File: src/rtl/lsu_bus_adapter.sv
// Load/store unit bus adapter: turns decoded memory-control fields into a single word-aligned
// bus transaction with byte strobes, and returns the extended load data or an error.
module lsu_bus_adapter #(
    parameter int XLEN    = 32,
    parameter int TIMEOUT = 255
) (
    input  logic            clk,
    input  logic            rst_n,
    input  logic            req_valid,
    output logic            req_ready,
    input  logic            mem_load,
    input  logic            mem_wr,
    input  logic [2:0]      mem_opt,
    input  logic            mem_signed,
    input  logic [XLEN-1:0] addr,
    input  logic [XLEN-1:0] wdata,
    output logic            resp_valid,
    output logic [XLEN-1:0] resp_rdata,
    output logic            resp_err,
    output logic [1:0]      resp_cause,
    output logic            bus_valid,
    input  logic            bus_ready,
    output logic            bus_we,
    output logic [XLEN-1:0] bus_addr,
    output logic [3:0]      bus_wstrb,
    output logic [XLEN-1:0] bus_wdata,
    input  logic            bus_rvalid,
    input  logic [XLEN-1:0] bus_rdata
);

    localparam int CW = (TIMEOUT < 2) ? 1 : $clog2(TIMEOUT + 1);
    localparam logic [CW-1:0] CNT_LAST = CW'(TIMEOUT - 1);

    localparam logic [2:0] OPT_B = 3'b001;
    localparam logic [2:0] OPT_H = 3'b011;
    localparam logic [2:0] OPT_W = 3'b111;

    localparam logic [1:0] CAUSE_NONE    = 2'd0;
    localparam logic [1:0] CAUSE_MISALGN = 2'd1;
    localparam logic [1:0] CAUSE_ILLEGAL = 2'd2;
    localparam logic [1:0] CAUSE_TIMEOUT = 2'd3;

    typedef enum logic [1:0] {
        IDLE     = 2'd0,
        BUS_REQ  = 2'd1,
        BUS_WAIT = 2'd2,
        RESP     = 2'd3
    } state_e;

    state_e          state_q, state_d;
    logic [CW-1:0]   cnt_q, cnt_d;
    logic            load_q, load_d;
    logic [2:0]      opt_q, opt_d;
    logic            sign_q, sign_d;
    logic [1:0]      off_q, off_d;
    logic            we_q, we_d;
    logic [XLEN-1:0] baddr_q, baddr_d;
    logic [3:0]      strb_q, strb_d;
    logic [XLEN-1:0] bwdata_q, bwdata_d;
    logic            rv_q, rv_d;
    logic            err_q, err_d;
    logic [1:0]      cause_q, cause_d;
    logic [XLEN-1:0] rdata_q, rdata_d;

    logic            accept;
    logic            isOp;
    logic            illegal;
    logic            misaligned;
    logic [3:0]      reqStrb;
    logic [XLEN-1:0] rshift;
    logic [XLEN-1:0] loadData;

    assign accept     = req_valid && (state_q == IDLE);
    assign isOp       = mem_load || mem_wr;
    assign illegal    = (mem_load && mem_wr) || !(mem_opt inside {OPT_B, OPT_H, OPT_W});
    assign misaligned = ((mem_opt == OPT_H) && addr[0]) ||
                        ((mem_opt == OPT_W) && (addr[1:0] != 2'b00));

    always_comb begin
        reqStrb = 4'b1111;
        case (mem_opt)
            OPT_B:   reqStrb = 4'b0001 << addr[1:0];
            OPT_H:   reqStrb = 4'b0011 << addr[1:0];
            default: reqStrb = 4'b1111;
        endcase
    end

    // The bus returns the whole word; bring the addressed lane down to bit 0 before extending.
    assign rshift = bus_rdata >> {off_q, 3'b000};

    always_comb begin
        loadData = bus_rdata;
        case (opt_q)
            OPT_B:   loadData = {{(XLEN-8){sign_q & rshift[7]}}, rshift[7:0]};
            OPT_H:   loadData = {{(XLEN-16){sign_q & rshift[15]}}, rshift[15:0]};
            default: loadData = bus_rdata;
        endcase
    end

    always_comb begin
        state_d  = state_q;
        cnt_d    = cnt_q;
        load_d   = load_q;
        opt_d    = opt_q;
        sign_d   = sign_q;
        off_d    = off_q;
        we_d     = we_q;
        baddr_d  = baddr_q;
        strb_d   = strb_q;
        bwdata_d = bwdata_q;
        rv_d     = 1'b0;
        err_d    = 1'b0;
        cause_d  = CAUSE_NONE;
        rdata_d  = '0;

        case (state_q)
            IDLE: begin
                if (accept && isOp) begin
                    load_d = mem_load;
                    opt_d  = mem_opt;
                    sign_d = mem_signed;
                    off_d  = addr[1:0];
                    if (illegal) begin
                        state_d = RESP;
                        rv_d    = 1'b1;
                        err_d   = 1'b1;
                        cause_d = CAUSE_ILLEGAL;
                    end else if (misaligned) begin
                        state_d = RESP;
                        rv_d    = 1'b1;
                        err_d   = 1'b1;
                        cause_d = CAUSE_MISALGN;
                    end else begin
                        state_d  = BUS_REQ;
                        cnt_d    = '0;
                        we_d     = mem_wr;
                        baddr_d  = {addr[XLEN-1:2], 2'b00};
                        strb_d   = reqStrb;
                        bwdata_d = wdata << {addr[1:0], 3'b000};
                    end
                end
            end
            // A handshake in the final allowed cycle still counts; the bus has seen it.
            BUS_REQ: begin
                if (bus_ready) begin
                    state_d = BUS_WAIT;
                    cnt_d   = '0;
                end else if (cnt_q == CNT_LAST) begin
                    state_d = RESP;
                    rv_d    = 1'b1;
                    err_d   = 1'b1;
                    cause_d = CAUSE_TIMEOUT;
                end else begin
                    cnt_d = cnt_q + CW'(1);
                end
            end
            BUS_WAIT: begin
                if (bus_rvalid) begin
                    state_d = RESP;
                    rv_d    = 1'b1;
                    rdata_d = load_q ? loadData : '0;
                end else if (cnt_q == CNT_LAST) begin
                    state_d = RESP;
                    rv_d    = 1'b1;
                    err_d   = 1'b1;
                    cause_d = CAUSE_TIMEOUT;
                end else begin
                    cnt_d = cnt_q + CW'(1);
                end
            end
            RESP: begin
                state_d = IDLE;
            end
            default: begin
                state_d = IDLE;
            end
        endcase
    end

    always_ff @(posedge clk or negedge rst_n) begin
        if (!rst_n) begin
            state_q  <= IDLE;
            cnt_q    <= '0;
            load_q   <= 1'b0;
            opt_q    <= 3'b000;
            sign_q   <= 1'b0;
            off_q    <= 2'b00;
            we_q     <= 1'b0;
            baddr_q  <= '0;
            strb_q   <= 4'b0000;
            bwdata_q <= '0;
            rv_q     <= 1'b0;
            err_q    <= 1'b0;
            cause_q  <= CAUSE_NONE;
            rdata_q  <= '0;
        end else begin
            state_q  <= state_d;
            cnt_q    <= cnt_d;
            load_q   <= load_d;
            opt_q    <= opt_d;
            sign_q   <= sign_d;
            off_q    <= off_d;
            we_q     <= we_d;
            baddr_q  <= baddr_d;
            strb_q   <= strb_d;
            bwdata_q <= bwdata_d;
            rv_q     <= rv_d;
            err_q    <= err_d;
            cause_q  <= cause_d;
            rdata_q  <= rdata_d;
        end
    end

    // bus_valid follows the state directly so an asynchronous reset drops it at once.
    assign req_ready  = (state_q == IDLE);
    assign bus_valid  = (state_q == BUS_REQ);
    assign bus_we     = we_q;
    assign bus_addr   = baddr_q;
    assign bus_wstrb  = strb_q;
    assign bus_wdata  = bwdata_q;
    assign resp_valid = rv_q;
    assign resp_err   = err_q;
    assign resp_cause = cause_q;
    assign resp_rdata = rdata_q;

endmodule

File: config.mk
export PLATFORM = ihp-sg13g2
export DESIGN_NAME = lsu_bus_adapter
export DESIGN_NICKNAME = d
export VERILOG_FILES = /design/src/rtl/lsu_bus_adapter.sv
export SDC_FILE = /design/constraint.sdc
export NUM_CORES = 1
export LEC_CHECK = 0
export ABC_AREA = 0
export BUFFER_PORTS_ARGS = -buffer_cell sg13g2_buf_4
export CORE_UTILIZATION = 45
export DETAILED_ROUTE_END_ITERATION = 6
export PLACE_DENSITY = 0.83
export SLEW_MARGIN = 20
export SYNTH_ARGS = -nofsm -noshare
export SYNTH_HDL_FRONTEND = slang
export SYNTH_SLANG_ARGS = --single-unit
File: constraint.sdc
create_clock -name clk -period 2.1 [get_ports clk]
set_input_delay 0 -clock clk [delete_from_list [all_inputs] [get_ports clk]]
set_output_delay 0 -clock clk [all_outputs]
set_load 0.01 [all_outputs]
Word-level counts from Yosys, hierarchy flattened
Index checks and enable logic that the tools add are counted.
- bits in registers: 120
- input bits: 107
- output and inout port bits: 107
- word-level logic and storage cells: 87
- $add $sub $neg: 1
- bitwise gates (word level): 4
- mux-type cells: 35
- equality and inequality tests: 13
- reduce and logical (&&, ||, !) cells: 16
- shift-type cells: 4
- operator list (cell ; count):
    2-to-1 mux 32 bit ; 3
    case mux 32 bit (2 select lines) ; 1
    2-to-1 mux 8 bit ; 6
    << shifter 32 x 5 -> 32 bit ; 1
    >> shifter 32 x 5 -> 16 bit ; 1
    case mux 8 bit (3 select lines) ; 1
    2-to-1 mux 2 bit ; 11
    adder 8 x 1 -> 8 bit (second input constant) ; 1
    == test 8 bit (second input constant) ; 1
    2-to-1 mux 1 bit ; 8
    case mux 2 bit (4 select lines) ; 1
    case mux 4 bit (2 select lines) ; 1
    == test 3 x 1 -> 1 bit (second input constant) ; 2
    == test 3 x 2 -> 1 bit (second input constant) ; 2
    != test 2 bit (second input constant) ; 3
    case mux 1 bit (3 select lines) ; 2
    case mux 2 bit (3 select lines) ; 1
    nonzero test 3 bit ; 2
    logical AND 1 bit ; 5
    AND reduction 5 bit ; 1
    == test 2 bit (second input constant) ; 2
    AND reduction 4 bit ; 1
    << shifter 1 x 2 -> 4 bit (first input constant) ; 1
    << shifter 2 x 2 -> 4 bit (first input constant) ; 1
    10 further kinds ; 14

Logic depth before layout (Yosys ltp)
Gate-level depths: netlist (run 1).
- depth in word-level cells: 7
- mapped depth: 9
- depth with buffers taken out: 5

Worst setup path before layout (run 1)
No wires, ideal clock.
- kind: reg-to-reg
- from: register state_q[1]
- to: register rdata_q[21] (netlist: resp_rdata[21])
- slack: 1.050 ns
- data required time: 1.983 ns
- period minus slack after synthesis: 1.050 ns
- cell stages (with the launch flop): 8
- library setup time: 0.117 ns
- buffers on the path: 2
- arrival: 0.933 ns
- cells stage by stage: dfrbpq_1 -> nor2b_2 -> nand3_1 -> buf_4 -> or2_1 -> a21oi_2 -> buf_8 -> a21o_1
- cells in the longest elaborated chain, start to end: 2
- ends and longest elaborated chain (what ; RTL line ; text):
    from (decl) ; 50 ; state_e state_q, state_d;
    from (signal assigned) ; 197 ; state_q <= state_d;
    == test 2 bit ; 116 ; case (state_q)
    2-to-1 mux 32 bit ; 116 ;
    net rdata_d[21] ; 63 ; logic [XLEN-1:0] rdata_q, rdata_d;
    to (signal assigned) ; 210 ; rdata_q <= rdata_d;
    to (decl) ; 63 ;
The timed path passes the listed nets, and every way through them passes these cells.
A chain may end at the register's enable or synchronous reset.

Worst setup path after layout (run 1)
- from: register off_q[1]
- to: register rdata_q[13] (netlist: resp_rdata[13])
- cells in the longest elaborated chain, start to end: 6
- ends and longest elaborated chain (what ; RTL line ; text):
    from (decl) ; 55 ; logic [1:0] off_q, off_d;
    from (signal assigned) ; 187 ; off_q <= 2'b00;
    from (signal assigned) ; 202 ; off_q <= off_d;
    >> shifter 32 x 5 -> 16 bit * ; 89 ; assign rshift = bus_rdata >> {off_q, 3'b000};
    AND 1 bit ; 94 ; OPT_B: loadData = {{(XLEN-8){sign_q & rshift[7]}}, rshift[7:0]};
    case mux 32 bit (2 select lines) * ; 93 ; case (opt_q)
    2-to-1 mux 32 bit * ; 161 ; rdata_d = load_q ? loadData : '0;
    2-to-1 mux 32 bit * ; 158 ; if (bus_rvalid) begin
    2-to-1 mux 32 bit * ; 116 ;
    net rdata_d[13] ; 63 ;
The timed path passes the listed nets; every way through them passes the cells marked *.

==> key figures, run 1 <==
Placement
  • Detail Placement HPWL: 20500 um
  • Placement Cell Area: 0.0134 mm^2
  • Port-buffer cells: 211
  • Worst slack, placed: approximately 0.64 ns
  • Placer Congestion: 0.589

Run status
  • Status: complete, but fails checks
  • Failing checks: fanout limit

Yosys
  • Simple-gate share of the synthesized area: 0.121
  • Post-synthesis xor/xnor area fraction: 0
  • Top-area cell type share of the netlist area: 0.564
  • Main flop type after synthesis: dfrbpq_1
  • Mapped Area: 0.0104 mm^2
  • Synth area leader: dfrbpq_1
  • Post-synthesis register bit count: 120
  • Sequential area share after synthesis: 0.564
  • Compound-gate portion of the synthesized area: 0.141
  • Most frequent cell after synthesis: dfrbpq_1
  • Synth Area per Inst: between 15 and 20 um^2
  • Post-synth cell types: 32
  • Cells after synthesis: between 500 and 600
  • Mux cell area share after synthesis: 0.112
  • Yosys warns: 1
  • Top post-synthesis cells by area: dfrbpq_1, mux2_1, nand2_1
  • Synth cell count leaders: dfrbpq_1, nand2_1, mux2_1
  • Main combinational cell family by area after synthesis: compound AO/OA/AOI/OAI gates

Setup path
  • Startpoint Class: register
  • Critical Path AT: roughly 2 ns
  • Critical Path Sink Type: register
  • Crit Path Max Fanout: 8
  • Crit path required time: 2.34 ns
  • Critical path start-end classification: register to register

Global routing
  • Metal4 usage: 0.00706
  • Number of global-route vias before repair: 5918
  • Grt peak-use layer: Metal2
  • Metal2 GRT Util: 0.310
  • Largest net degree at the start of global routing: 17
  • GR Util All Layers: 0.116
  • Gr ovfl total: 0
  • Global-route wire length before repair: 46400 um
  • Number of antenna violations at the first check in global routing: 0
  • GR Layer Usage Metal3: 0.165

Timing
  • Max-fanout violation count: 1
  • RSZ-0062 raised after global routing: no
  • Slew Viols, Final: 0
  • Final min period: about 1.7 ns
  • Worst slew pin tran: 0.479 ns
  • Final Hold Viols: 0
  • Period utilization: 0.832
  • Setup Skew: 0.00753 ns
  • Setup violations, final: 0
  • Achievable Freq: 572 MHz
  • Setup TNS: 0 ns
  • Relative slew slack: 0.809
  • Final worst slack: 0.353 ns

Hold path
  • Hold Crit Class: primary input to register

Drt
  • DR DRC count: 0
  • DR pass1 iterations: 5
  • ANT nets after route: 0
  • Via Count: 5736
  • Routed wire length: roughly 31000 um
  • Routed WL per cell: 33.1 um
  • DR vias/cell: 6.13
  • Initial DRC count: ~480

Layout
  • Design area: 0.0167 mm^2
  • Final net count: 1037
  • Syn-to-layout area delta: 60.4%
  • Fraction of layout cells with a size suffix above 1: 0.286
  • # diodes: 0
  • Fillcell total: 784

Floorplanning
  • Core box area: around 0.022 mm^2
  • Die Height: 187 um
  • IO Count: about 210
  • Full die area: 0.0351 mm^2
  • # Taps: 0
  • Std cell rows: 39
  • Die Wd: roughly 190 um
  • Starting Density: 0.466

Run
  • Total of max-cap violations: 0

Clock network
  • CTS tree: built
  • Reg clk slew, reported paths: approximately 0.03 ns
  • CTS H-tree depth: 5
  • Skew-Pair Late Insertion Delay: 0.36 ns
  • Clk sink count: 120
  • CTS root buf: buf_8
  • CTS Buffer Depth: 3
  • TritonCTS Buffers: slightly below 50

Power
  • Worst IR Drop VDD: about 24 mV
  • Total leakage power: 562 nW
  • P per Cell Area: 616 mW/mm^2
cells in the final DEF, fill, tap and decap left out, types with 2 or more instances in the layout:
cell type      instances
a21o_1                18
a21oi_1               38
a221oi_1              14
a22oi_1               12
and2_1                 4
and3_1                 3
and4_1                 2
buf_1                 57
buf_16                16
buf_4                212
buf_8                 33
dfrbpq_1             120
dlygate4sd3_1        109
inv_1                 29
mux2_1                62
nand2_1               77
nand2b_1               6
nand3_1               12
nand3b_1               3
nor2_1                14
nor2_2                 2
nor2b_1               19
nor3_1                 2
o21ai_1               61
or2_1                  2
tielo                  2
power by group:
group / internal (mW) / switching [mW]
Combinational: 1.38 / 1.15
Clock: 2.26 / 0.918
Sequential: 4.20 / 0.380
Total: 7.85 / 2.45
sequential cells by signal, indices dropped and copies added (netlist names):
signal / count
sign_q: 1
resp_rdata: 32
bus_wstrb: 4
resp_err: 1
bus_we: 1
off_q: 2
opt_q: 3
resp_cause: 2
bus_addr: 30
bus_wdata: 32
load_q: 1
state_q: 2
cnt_q: 8
resp_valid: 1
final timing paths:
check                      slack [ns]             end  depth (start not counted)         start
max                              0.35  resp_rdata[13]                          8      off_q[1]
min                              0.04   bus_wdata[18]                          4     wdata[18]
max reg2reg                      0.35  resp_rdata[13]                          8      off_q[1]
min reg2reg                      0.29    bus_wdata[8]                          2  bus_wdata[8]
max in group asynchronous        1.18        opt_q[0]                          5         rst_n
min in group asynchronous        0.24   bus_wdata[18]                          2         rst_n
per-stage QoR:
| stage | std cells | power, mW | hold WS (ns) | util |
|---|---|---|---|---|
| 4_1_cts | 936 | 10.2 | 0.0193 | 0.748 |
| 3_5_place_dp | 770 | 6.85 | 0.189 | 0.599 |
| 6_report | 936 | 10.3 | 0.0412 | 0.748 |
| 5_1_grt | 936 | 10.7 | 0.0361 | 0.748 |
| 3_3_place_gp | 770 | 6.76 | 0.180 | 0.599 |
| 2_1_floorplan | 539 | 5.57 | 0.0970 | - |
cell type report:
cell class / count / area [um^2] / area share
Tie cell: 2 / 14.5 / 0.000868
Sequential cell: 120 / 5880 / 0.351
Inverter: 21 / 114 / 0.00683
Multi-Input combinational cell: 357 / 3900 / 0.233
Clock buffer: 49 / 1500 / 0.0899
Clock inverter: 8 / 43.5 / 0.00260
Timing Repair Buffer: 379 / 5280 / 0.316
logic make-up (layout without fill, tap and decap cells):
kind of cell | Yosys count | in the layout
compound gates | 144 | 144
buf+inv | 60 | 457
flops | 120 | 120
mux | 63 | 63
other cells | 1 | 2
simple gates | 150 | 150
per-layer routing:
| metal | vias up | wire length (um) |
|---|---|---|
| Metal1 | 2767 | - |
| Metal2 | 2696 | 16600 |
| Metal3 | 264 | 12600 |
| Metal4 | 9 | 1760 |
| Metal5 | - | 56 |
what timing repair did:
item	in CTS	in global routing
setup buffers	0	0
gates resized for setup	0	0
hold endpoints to repair	104	0
setup endpoints to repair	0	0
hold buffers	109	0
worst max-delay path, stage by stage (launching register included):
cell and delay, ns:
dfrbpq_1 0.27, buf_1 0.20, inv_1 0.08, buf_1 0.16
nand2_1 0.13, o21ai_1 0.11, a221oi_1 0.17, a21oi_1 0.11
dlygate4sd3_1 0.40
Power figures use the tool's default switching activity.
==> run 2, diff against run 1 <==
Settings changed: PLACE_DENSITY 0.83 to 0.86.
Clock period 2.1 ns to 1.41 ns, I/O delays scaled along.
==> run 2 against run 1 <==
Effect of this change:
- total power rose by 48%
- clock power rose by 49%
- non-clock buffer count fell by 2
- sequential power rose by 48%
- via count fell by 2.7%
- final area fell by 0.27%
- critical path depth fell by 3
- largest cell class unchanged
- combinational power rose by 46%
- worst hold slack got worse by 0.0059 ns
- the flow still finishes with violations (fanout limit)
- global-route usage fell by 0.50 points
- final cell count fell by 0.21%
==> key figures, run 2 (synthesized netlist as in run 1, its figures left out) <==
Timing
  • Max-fanout violation count: 1 (unchanged)
  • RSZ-0062 raised after global routing: yes
  • Worst slew pin tran: 0.409 ns (-0.0699 ns)
  • Period utilization: 0.959 (+0.127)
  • Relative slew slack: 0.837 (+0.0279)
  • Final min period: 1.35 ns (-0.395 ns)
  • Achievable Freq: 740 MHz (+29%)
  • Final worst slack: 0.0578 ns (-0.295 ns)
  • Setup violations, final: 0 (unchanged)
  • Setup Skew: 0.0163 ns (+0.00876 ns)
  • Final Hold Viols: 0 (unchanged)
  • Slew Viols, Final: 0 (unchanged)

Clock network
  • CTS root buf: buf_8
  • CTS H-tree depth: 5 (unchanged)
  • TritonCTS Buffers: 49 (unchanged)
  • Skew-Pair Late Insertion Delay: 0.37 ns (about the same)
  • CTS tree: built
  • CTS Buffer Depth: 3 (unchanged)
  • Clk sink count: 120 (unchanged)
  • Reg clk slew, reported paths: 0.02 ns (about the same)

Layout
  • Fraction of layout cells with a size suffix above 1: 0.296 (+0.00918)
  • Most common cell after layout, fill and taps aside: buf_4
  • Most frequent cells in the layout: buf_4, dfrbpq_1, dlygate4sd3_1
  • Post-route insts no fill: 934 (-0.21%)
  • Final net count: 1035 (-0.19%)
  • Syn-to-layout area delta: 60.0%
  • # diodes: 0 (unchanged)

Run status
  • Failing checks: fanout limit
  • Status: complete, but fails checks

Placement
  • Port-buffer cells: 211 (unchanged)
  • Detail Placement HPWL: 20400 um (-0.45%)
  • Placer Congestion: 0.585 (-0.75%)
  • Worst slack, placed: 0.179 ns (-0.458 ns)
  • Cells after DPL: 776 (+0.78%)

Power
  • Worst IR Drop VDD: 12.7 mV (-47%)
  • Total power: 15.2 mW (+48%)
  • P per Cell Area: 913 mW/mm^2 (+48%)
  • Total leakage power: 558 nW (-0.73%)

Global routing
  • Number of global-route vias before repair: 5764 (-2.6%)
  • Number of antenna violations at the first check in global routing: 0 (unchanged)
  • Gr ovfl total: 0 (unchanged)
  • GR Util All Layers: 0.111 (-0.00501)
  • Largest net degree at the start of global routing: 17 (unchanged)
  • Global-route wire length before repair: 44600 um (-4.0%)

Setup path
  • CP endpoint: state_q[0]
  • Crit path required time: 1.65 ns (-0.69 ns)
  • Worst reg2reg endpoint: state_q[0]
  • Startpoint Class: register
  • CP startpoint: cnt_q[2]
  • Critical Path AT: 1.59 ns (-0.40 ns)
  • Reg2Reg Depth: 5 (-3)
  • Critical Path Sink Type: register
  • Critical R2R Launch: cnt_q[2]
  • Critical path start-end classification: register to register
  • R2r setup slk: 0.06 ns (-0.29 ns)
  • Crit Path Max Fanout: 5 (-3)

Floorplanning
  • Starting Density: 0.466 (unchanged)
  • Die Height: 187 um (unchanged)
  • Full die area: 0.0351 mm^2 (unchanged)
  • Core box area: 0.0224 mm^2 (unchanged)
  • Die Wd: 187 um (unchanged)
  • # Taps: 0 (unchanged)
  • Std cell rows: 39 (unchanged)
  • IO Count: 214 (unchanged)

Drt
  • Metal2 wire length: 15800 um (-4.5%)
  • DR vias/cell: 5.98 (-2.5%)
  • DR DRC count: 0 (unchanged)
  • Routed wire length: 29200 um (-5.8%)
  • Wire length on Metal3: 12100 um (-4.5%)
  • DR pass1 iterations: 4 (-1)
  • Initial DRC count: 500 (+3.5%)
  • Via Count: 5582 (-2.7%)
  • ANT nets after route: 0 (unchanged)
  • Metal4 wire length: 1330 um (-25%)
  • Routed WL per cell: 31.3 um (-5.6%)

Run
  • Total of max-cap violations: 0 (unchanged)

Hold path
  • Hold Crit Class: primary input to register
-- run 2: how the worst min path moves through the flow --
| stage | start | to | slack, ns | cells past startpoint |
|---|---|---|---|---|
| 6_report | wdata[29] | bus_wdata[29] | 0.04 | 5 |
| 5_1_grt | wdata[29] | bus_wdata[29] | 0.03 | 5 |
| 4_1_cts | wdata[27] | bus_wdata[27] | 0.02 | 5 |
| 3_5_place_dp | bus_rdata[12] | resp_rdata[12] | 0.18 | 3 |
| 3_3_place_gp | wdata[0] | bus_wdata[0] | 0.18 | 3 |
| 2_1_floorplan | rst_n | bus_addr[10] | 0.1 | 0 |
-- run 2: final cells by class --
class | count | area [um^2]
clock buffer | 49 | 1500
clock inverter | 8 | 43.5
sequential | 120 | 5880
tie | 2 | 14.5
inverter | 21 | 114
multi-input combinational | 357 | 3900
timing repair buffer | 377 | 5230
fill | 832 | 5680
-- run 2: metal layers --
metal | up-vias | track usage | part of all wire
Metal1 | 2765 | - | -
Metal4 | 2 | 0.00491 | 0.046
Metal5 | - | 0 | 0.000068
Metal3 | 215 | 0.158 | 0.41
Metal2 | 2600 | 0.298 | 0.54
-- run 2: worst max-delay path, stage by stage (launching register included) --
cell and delay [ns]:
dfrbpq_1 0.22, and4_2 0.23, and4_2 0.24, o21ai_1 0.10, a21oi_1 0.08, dlygate4sd3_1 0.37
-- run 2: stage by stage --
stage / cell area [um^2] / utilization / TNS (ns) / hold WS [ns]
floorplan: 10400 / - / 0 / 0.0970
global placement: 13500 / 0.603 / 0 / 0.180
detailed placement: 13500 / 0.603 / 0 / 0.183
CTS: 16700 / 0.746 / 0 / 0.0160
global route: 16700 / 0.746 / -0.0213 / 0.0310
finish: 16700 / 0.746 / 0 / 0.0353
-- run 2: power by group --
| part | internal (mW) | switching [mW] | total, mW |
|---|---|---|---|
| registers | 6.26 | 0.546 | 6.80 |
| logic | 2.05 | 1.63 | 3.69 |
| clock network | 3.37 | 1.36 | 4.74 |
| total | 11.7 | 3.54 | 15.2 |
-- run 2: timing repair --
action                                  4_1_cts  5_1_grt
hold buffers                                101        0
setup buffers                                 0        0
hold endpoints to repair                    108        0
gates resized for setup                       0        4
endpoints found under the setup margin        0        4
==> run 3, diff against run 2 <==
Settings changed: ABC_AREA 0 to 1, CTS_BUF_LIST set to sg13g2_buf_16.
==> run 3 against run 2 <==
Effect of this change:
- clock skew fell by 0.0074 ns
- combinational power increased by 8.4%
- the run still ends with fanout limit unresolved
- largest power group is now clock
- global-route usage rose by 1.2 points
==> key figures, run 3 <==
Clock network
  • Clk sink count: 120 (unchanged)
  • CTS root buf: buf_16
  • Reg clk slew, reported paths: 0.02 ns (about the same)
  • CTS H-tree depth: 5 (unchanged)
  • Skew-Pair Late Insertion Delay: 0.29 ns (-0.08 ns)
  • CTS Buffer Depth: 3 (unchanged)
  • CTS tree: built
  • TritonCTS Buffers: 49 (unchanged)

Floorplanning
  • Starting Density: 0.462 (-0.00496)
  • Die Wd: 190 um (+1.2%)
  • IO Count: 214 (unchanged)
  • Full die area: 0.0359 mm^2 (+2.5%)
  • Die Height: 190 um (+1.2%)
  • Core box area: 0.0233 mm^2 (+4.2%)
  • # Taps: 0 (unchanged)
  • Std cell rows: 40 (+2.6%)

Yosys
  • Mapped Area: 0.0108 mm^2 (+3.1%)
  • Top-area cell type share of the netlist area: 0.547 (-0.0168)
  • Synth cell count leaders: nand2_1, dfrbpq_1, inv_1, o21ai_1, a21oi_1
  • Yosys warns: 1 (unchanged)
  • Most frequent cell after synthesis: nand2_1
  • Cells after synthesis: 704 (+31%)
  • Synth Area per Inst: 15.3 um^2 (-21%)
  • Main flop type after synthesis: dfrbpq_1
  • Sequential area share after synthesis: 0.547 (-0.0168)
  • Post-synth cell types: 26 (-19%)
  • Synth area leader: dfrbpq_1
  • Top post-synthesis cells by area: dfrbpq_1, nand2_1, o21ai_1
  • Post-synthesis register bit count: 120 (unchanged)

Timing
  • Worst slew pin tran: 0.346 ns (-0.0633 ns)
  • Achievable Freq: 736 MHz (-0.50%)
  • Max-fanout violation count: 1 (unchanged)
  • Final Hold Viols: 0 (unchanged)
  • Setup Skew: 0.00888 ns (-0.00740 ns)
  • Slew Viols, Final: 0 (unchanged)
  • Final min period: 1.36 ns (+0.00679 ns)
  • Period utilization: 0.964 (+0.00482)
  • Relative slew slack: 0.862 (+0.0253)
  • Setup violations, final: 0 (unchanged)

Layout
  • Design area: 0.0179 mm^2 (+7.5%)
  • Fillcell total: 830 (-0.24%)
  • Footprint of the multi-input gates: 0.00398 mm^2 (+2.1%)
  • Final Util: 0.770 (+0.0238)
  • Register Area: 0.00588 mm^2 (unchanged)
  • Most common cell after layout, fill and taps aside: buf_4
  • Post-route insts no fill: 1118 (+20%)
  • Syn-to-layout area delta: 66.8%
  • Final net count: 1219 (+18%)
  • Most frequent cells in the layout: buf_4, nand2_1, dfrbpq_1
  • Fraction of layout cells with a size suffix above 1: 0.251 (-0.0442)
  • # diodes: 0 (unchanged)

Power
  • Reg power frac: 0.381 (-0.066)
  • Total leakage power: 561 nW (+0.68%)
  • NetSw: 4.20 mW (+19%)
  • Pint: 13.1 mW (+12%)
  • Clk pwr share: 0.388 (+0.077)
  • P per Cell Area: 966 mW/mm^2 (+5.9%)
  • Comb pwr share: 0.231 (-0.011)
  • Worst IR Drop VDD: 15.0 mV (+19%)
  • Net Sw Frac: 0.242 (+0.00957)

Setup path
  • Critical Path AT: 1.51 ns (-0.08 ns)
  • Crit Path Max Fanout: 8 (+3)
  • Startpoint Class: primary input
  • Critical path start-end classification: primary input to register
  • Crit path required time: 1.56 ns (-0.09 ns)
  • Critical Path Sink Type: register

Drt
  • ANT nets after route: 0 (unchanged)
  • DR pass1 iterations: 5 (+1)
  • DR DRC count: 0 (unchanged)
  • Via Count: 6757 (+21%)
  • DR vias/cell: 6.04 (+1.1%)
  • Initial DRC count: 615 (+23%)
  • Routed WL per cell: 29.9 um (-4.5%)
  • Routed wire length: 33400 um (+14%)

Hold path
  • Hold Crit Class: primary input to register

Placement
  • Detail Placement HPWL: 20900 um (+2.4%)
  • Cells after DPL: 963 (+24%)
  • Port-buffer cells: 211 (unchanged)
  • Placement Cell Area: 0.0141 mm^2 (+4.7%)
  • Placer Congestion: 0.530 (-9.4%)

Run status
  • Failing checks: fanout limit
  • Status: complete, but fails checks

Global routing
  • Number of antenna violations at the first check in global routing: 0 (unchanged)
  • Gr ovfl total: 0 (unchanged)
  • Largest net degree at the start of global routing: 17 (unchanged)
  • Global-route wire length before repair: 49500 um (+11%)
  • Number of global-route vias before repair: 6558 (+14%)
  • GR Util All Layers: 0.123 (+0.0117)

Run
  • Total of max-cap violations: 0 (unchanged)
-- run 3: cell families (layout without fill, tap and decap cells) --
group / Yosys count / after routing / synth area share
AND/OR/NAND/NOR: 311 / 311 / 0.232
AO/OA/AOI/OAI: 150 / 150 / 0.133
flip-flops: 120 / 120 / 0.547
buffers and inverters: 119 / 532 / 0.0827
XOR/XNOR: 2 / 2 / 0.00270
other: 1 / 2 / 0.000675
multiplexers: 1 / 1 / 0.00169
-- run 3: what timing repair did --
action | CTS | global route
hold buffers | 91 | 1
endpoints found under the setup margin | 0 | 12
setup buffers | 0 | 6
endpoints found under the hold margin | 84 | 1
resized for setup | 0 | 2
-- run 3: cell type report --
type	count	area share
clock buffers	49	0.124
clock inverters	8	0.00243
inverters	79	0.0241
multi-input cells	464	0.222
flip-flops and latches	120	0.328
tie cells	2	0.000809
repair buffers	396	0.299
-- run 3: final timing paths --
check | start | to | slack, ns | cells after the start
max | mem_load | bus_addr[18] | 0.05 | 10
max in group asynchronous | rst_n | bus_wdata[1] | 0.89 | 3
min | wdata[29] | bus_wdata[29] | 0.02 | 4
min reg2reg | load_q | load_q | 0.29 | 2
max reg2reg | opt_q[2] | resp_rdata[13] | 0.06 | 7
min in group asynchronous | rst_n | bus_addr[28] | 0.10 | 2
-- run 3: power groups by stage --
stage | logic [mW] | clock network [mW] | registers (mW)
6_report | 4.00 | 6.72 | 6.61
3_5_place_dp | 3.59 | 0 | 6.56
5_1_grt | 4.35 | 6.94 | 6.68
3_3_place_gp | 3.52 | 0 | 6.54
4_1_cts | 3.87 | 6.69 | 6.56
2_1_floorplan | 1.53 | 0 | 6.63
-- run 3: layer usage --
layer   GRT usage  vias up  wire [um]
Metal3      0.158      404      12300
Metal2      0.342     3142      18100
Metal5          0        -        115
Metal4     0.0147       15       2930
Metal1          -     3196          -
-- run 3: worst max-delay path, stage by stage --
cell and delay [ns]:
dlygate4sd3_1 0.36, buf_4 0.08, a22oi_1 0.16, nand2_2 0.12, nor2_2 0.19, buf_4 0.16
buf_1 0.15, buf_1 0.15, nand2_1 0.08, o21ai_1 0.05
-- run 3: through the flow --
stage	power, mW	hold slack [ns]	setup slack, ns	setup TNS (ns)
6_report	17.3	0.0185	0.0510	0
5_1_grt	18.0	0.0152	-0.00687	-0.00687
4_1_cts	17.1	0.000925	0.0305	0
3_5_place_dp	10.2	0.167	-0.0272	-0.0434
3_3_place_gp	10.1	0.164	0.153	0
2_1_floorplan	8.16	0.0970	0.357	0
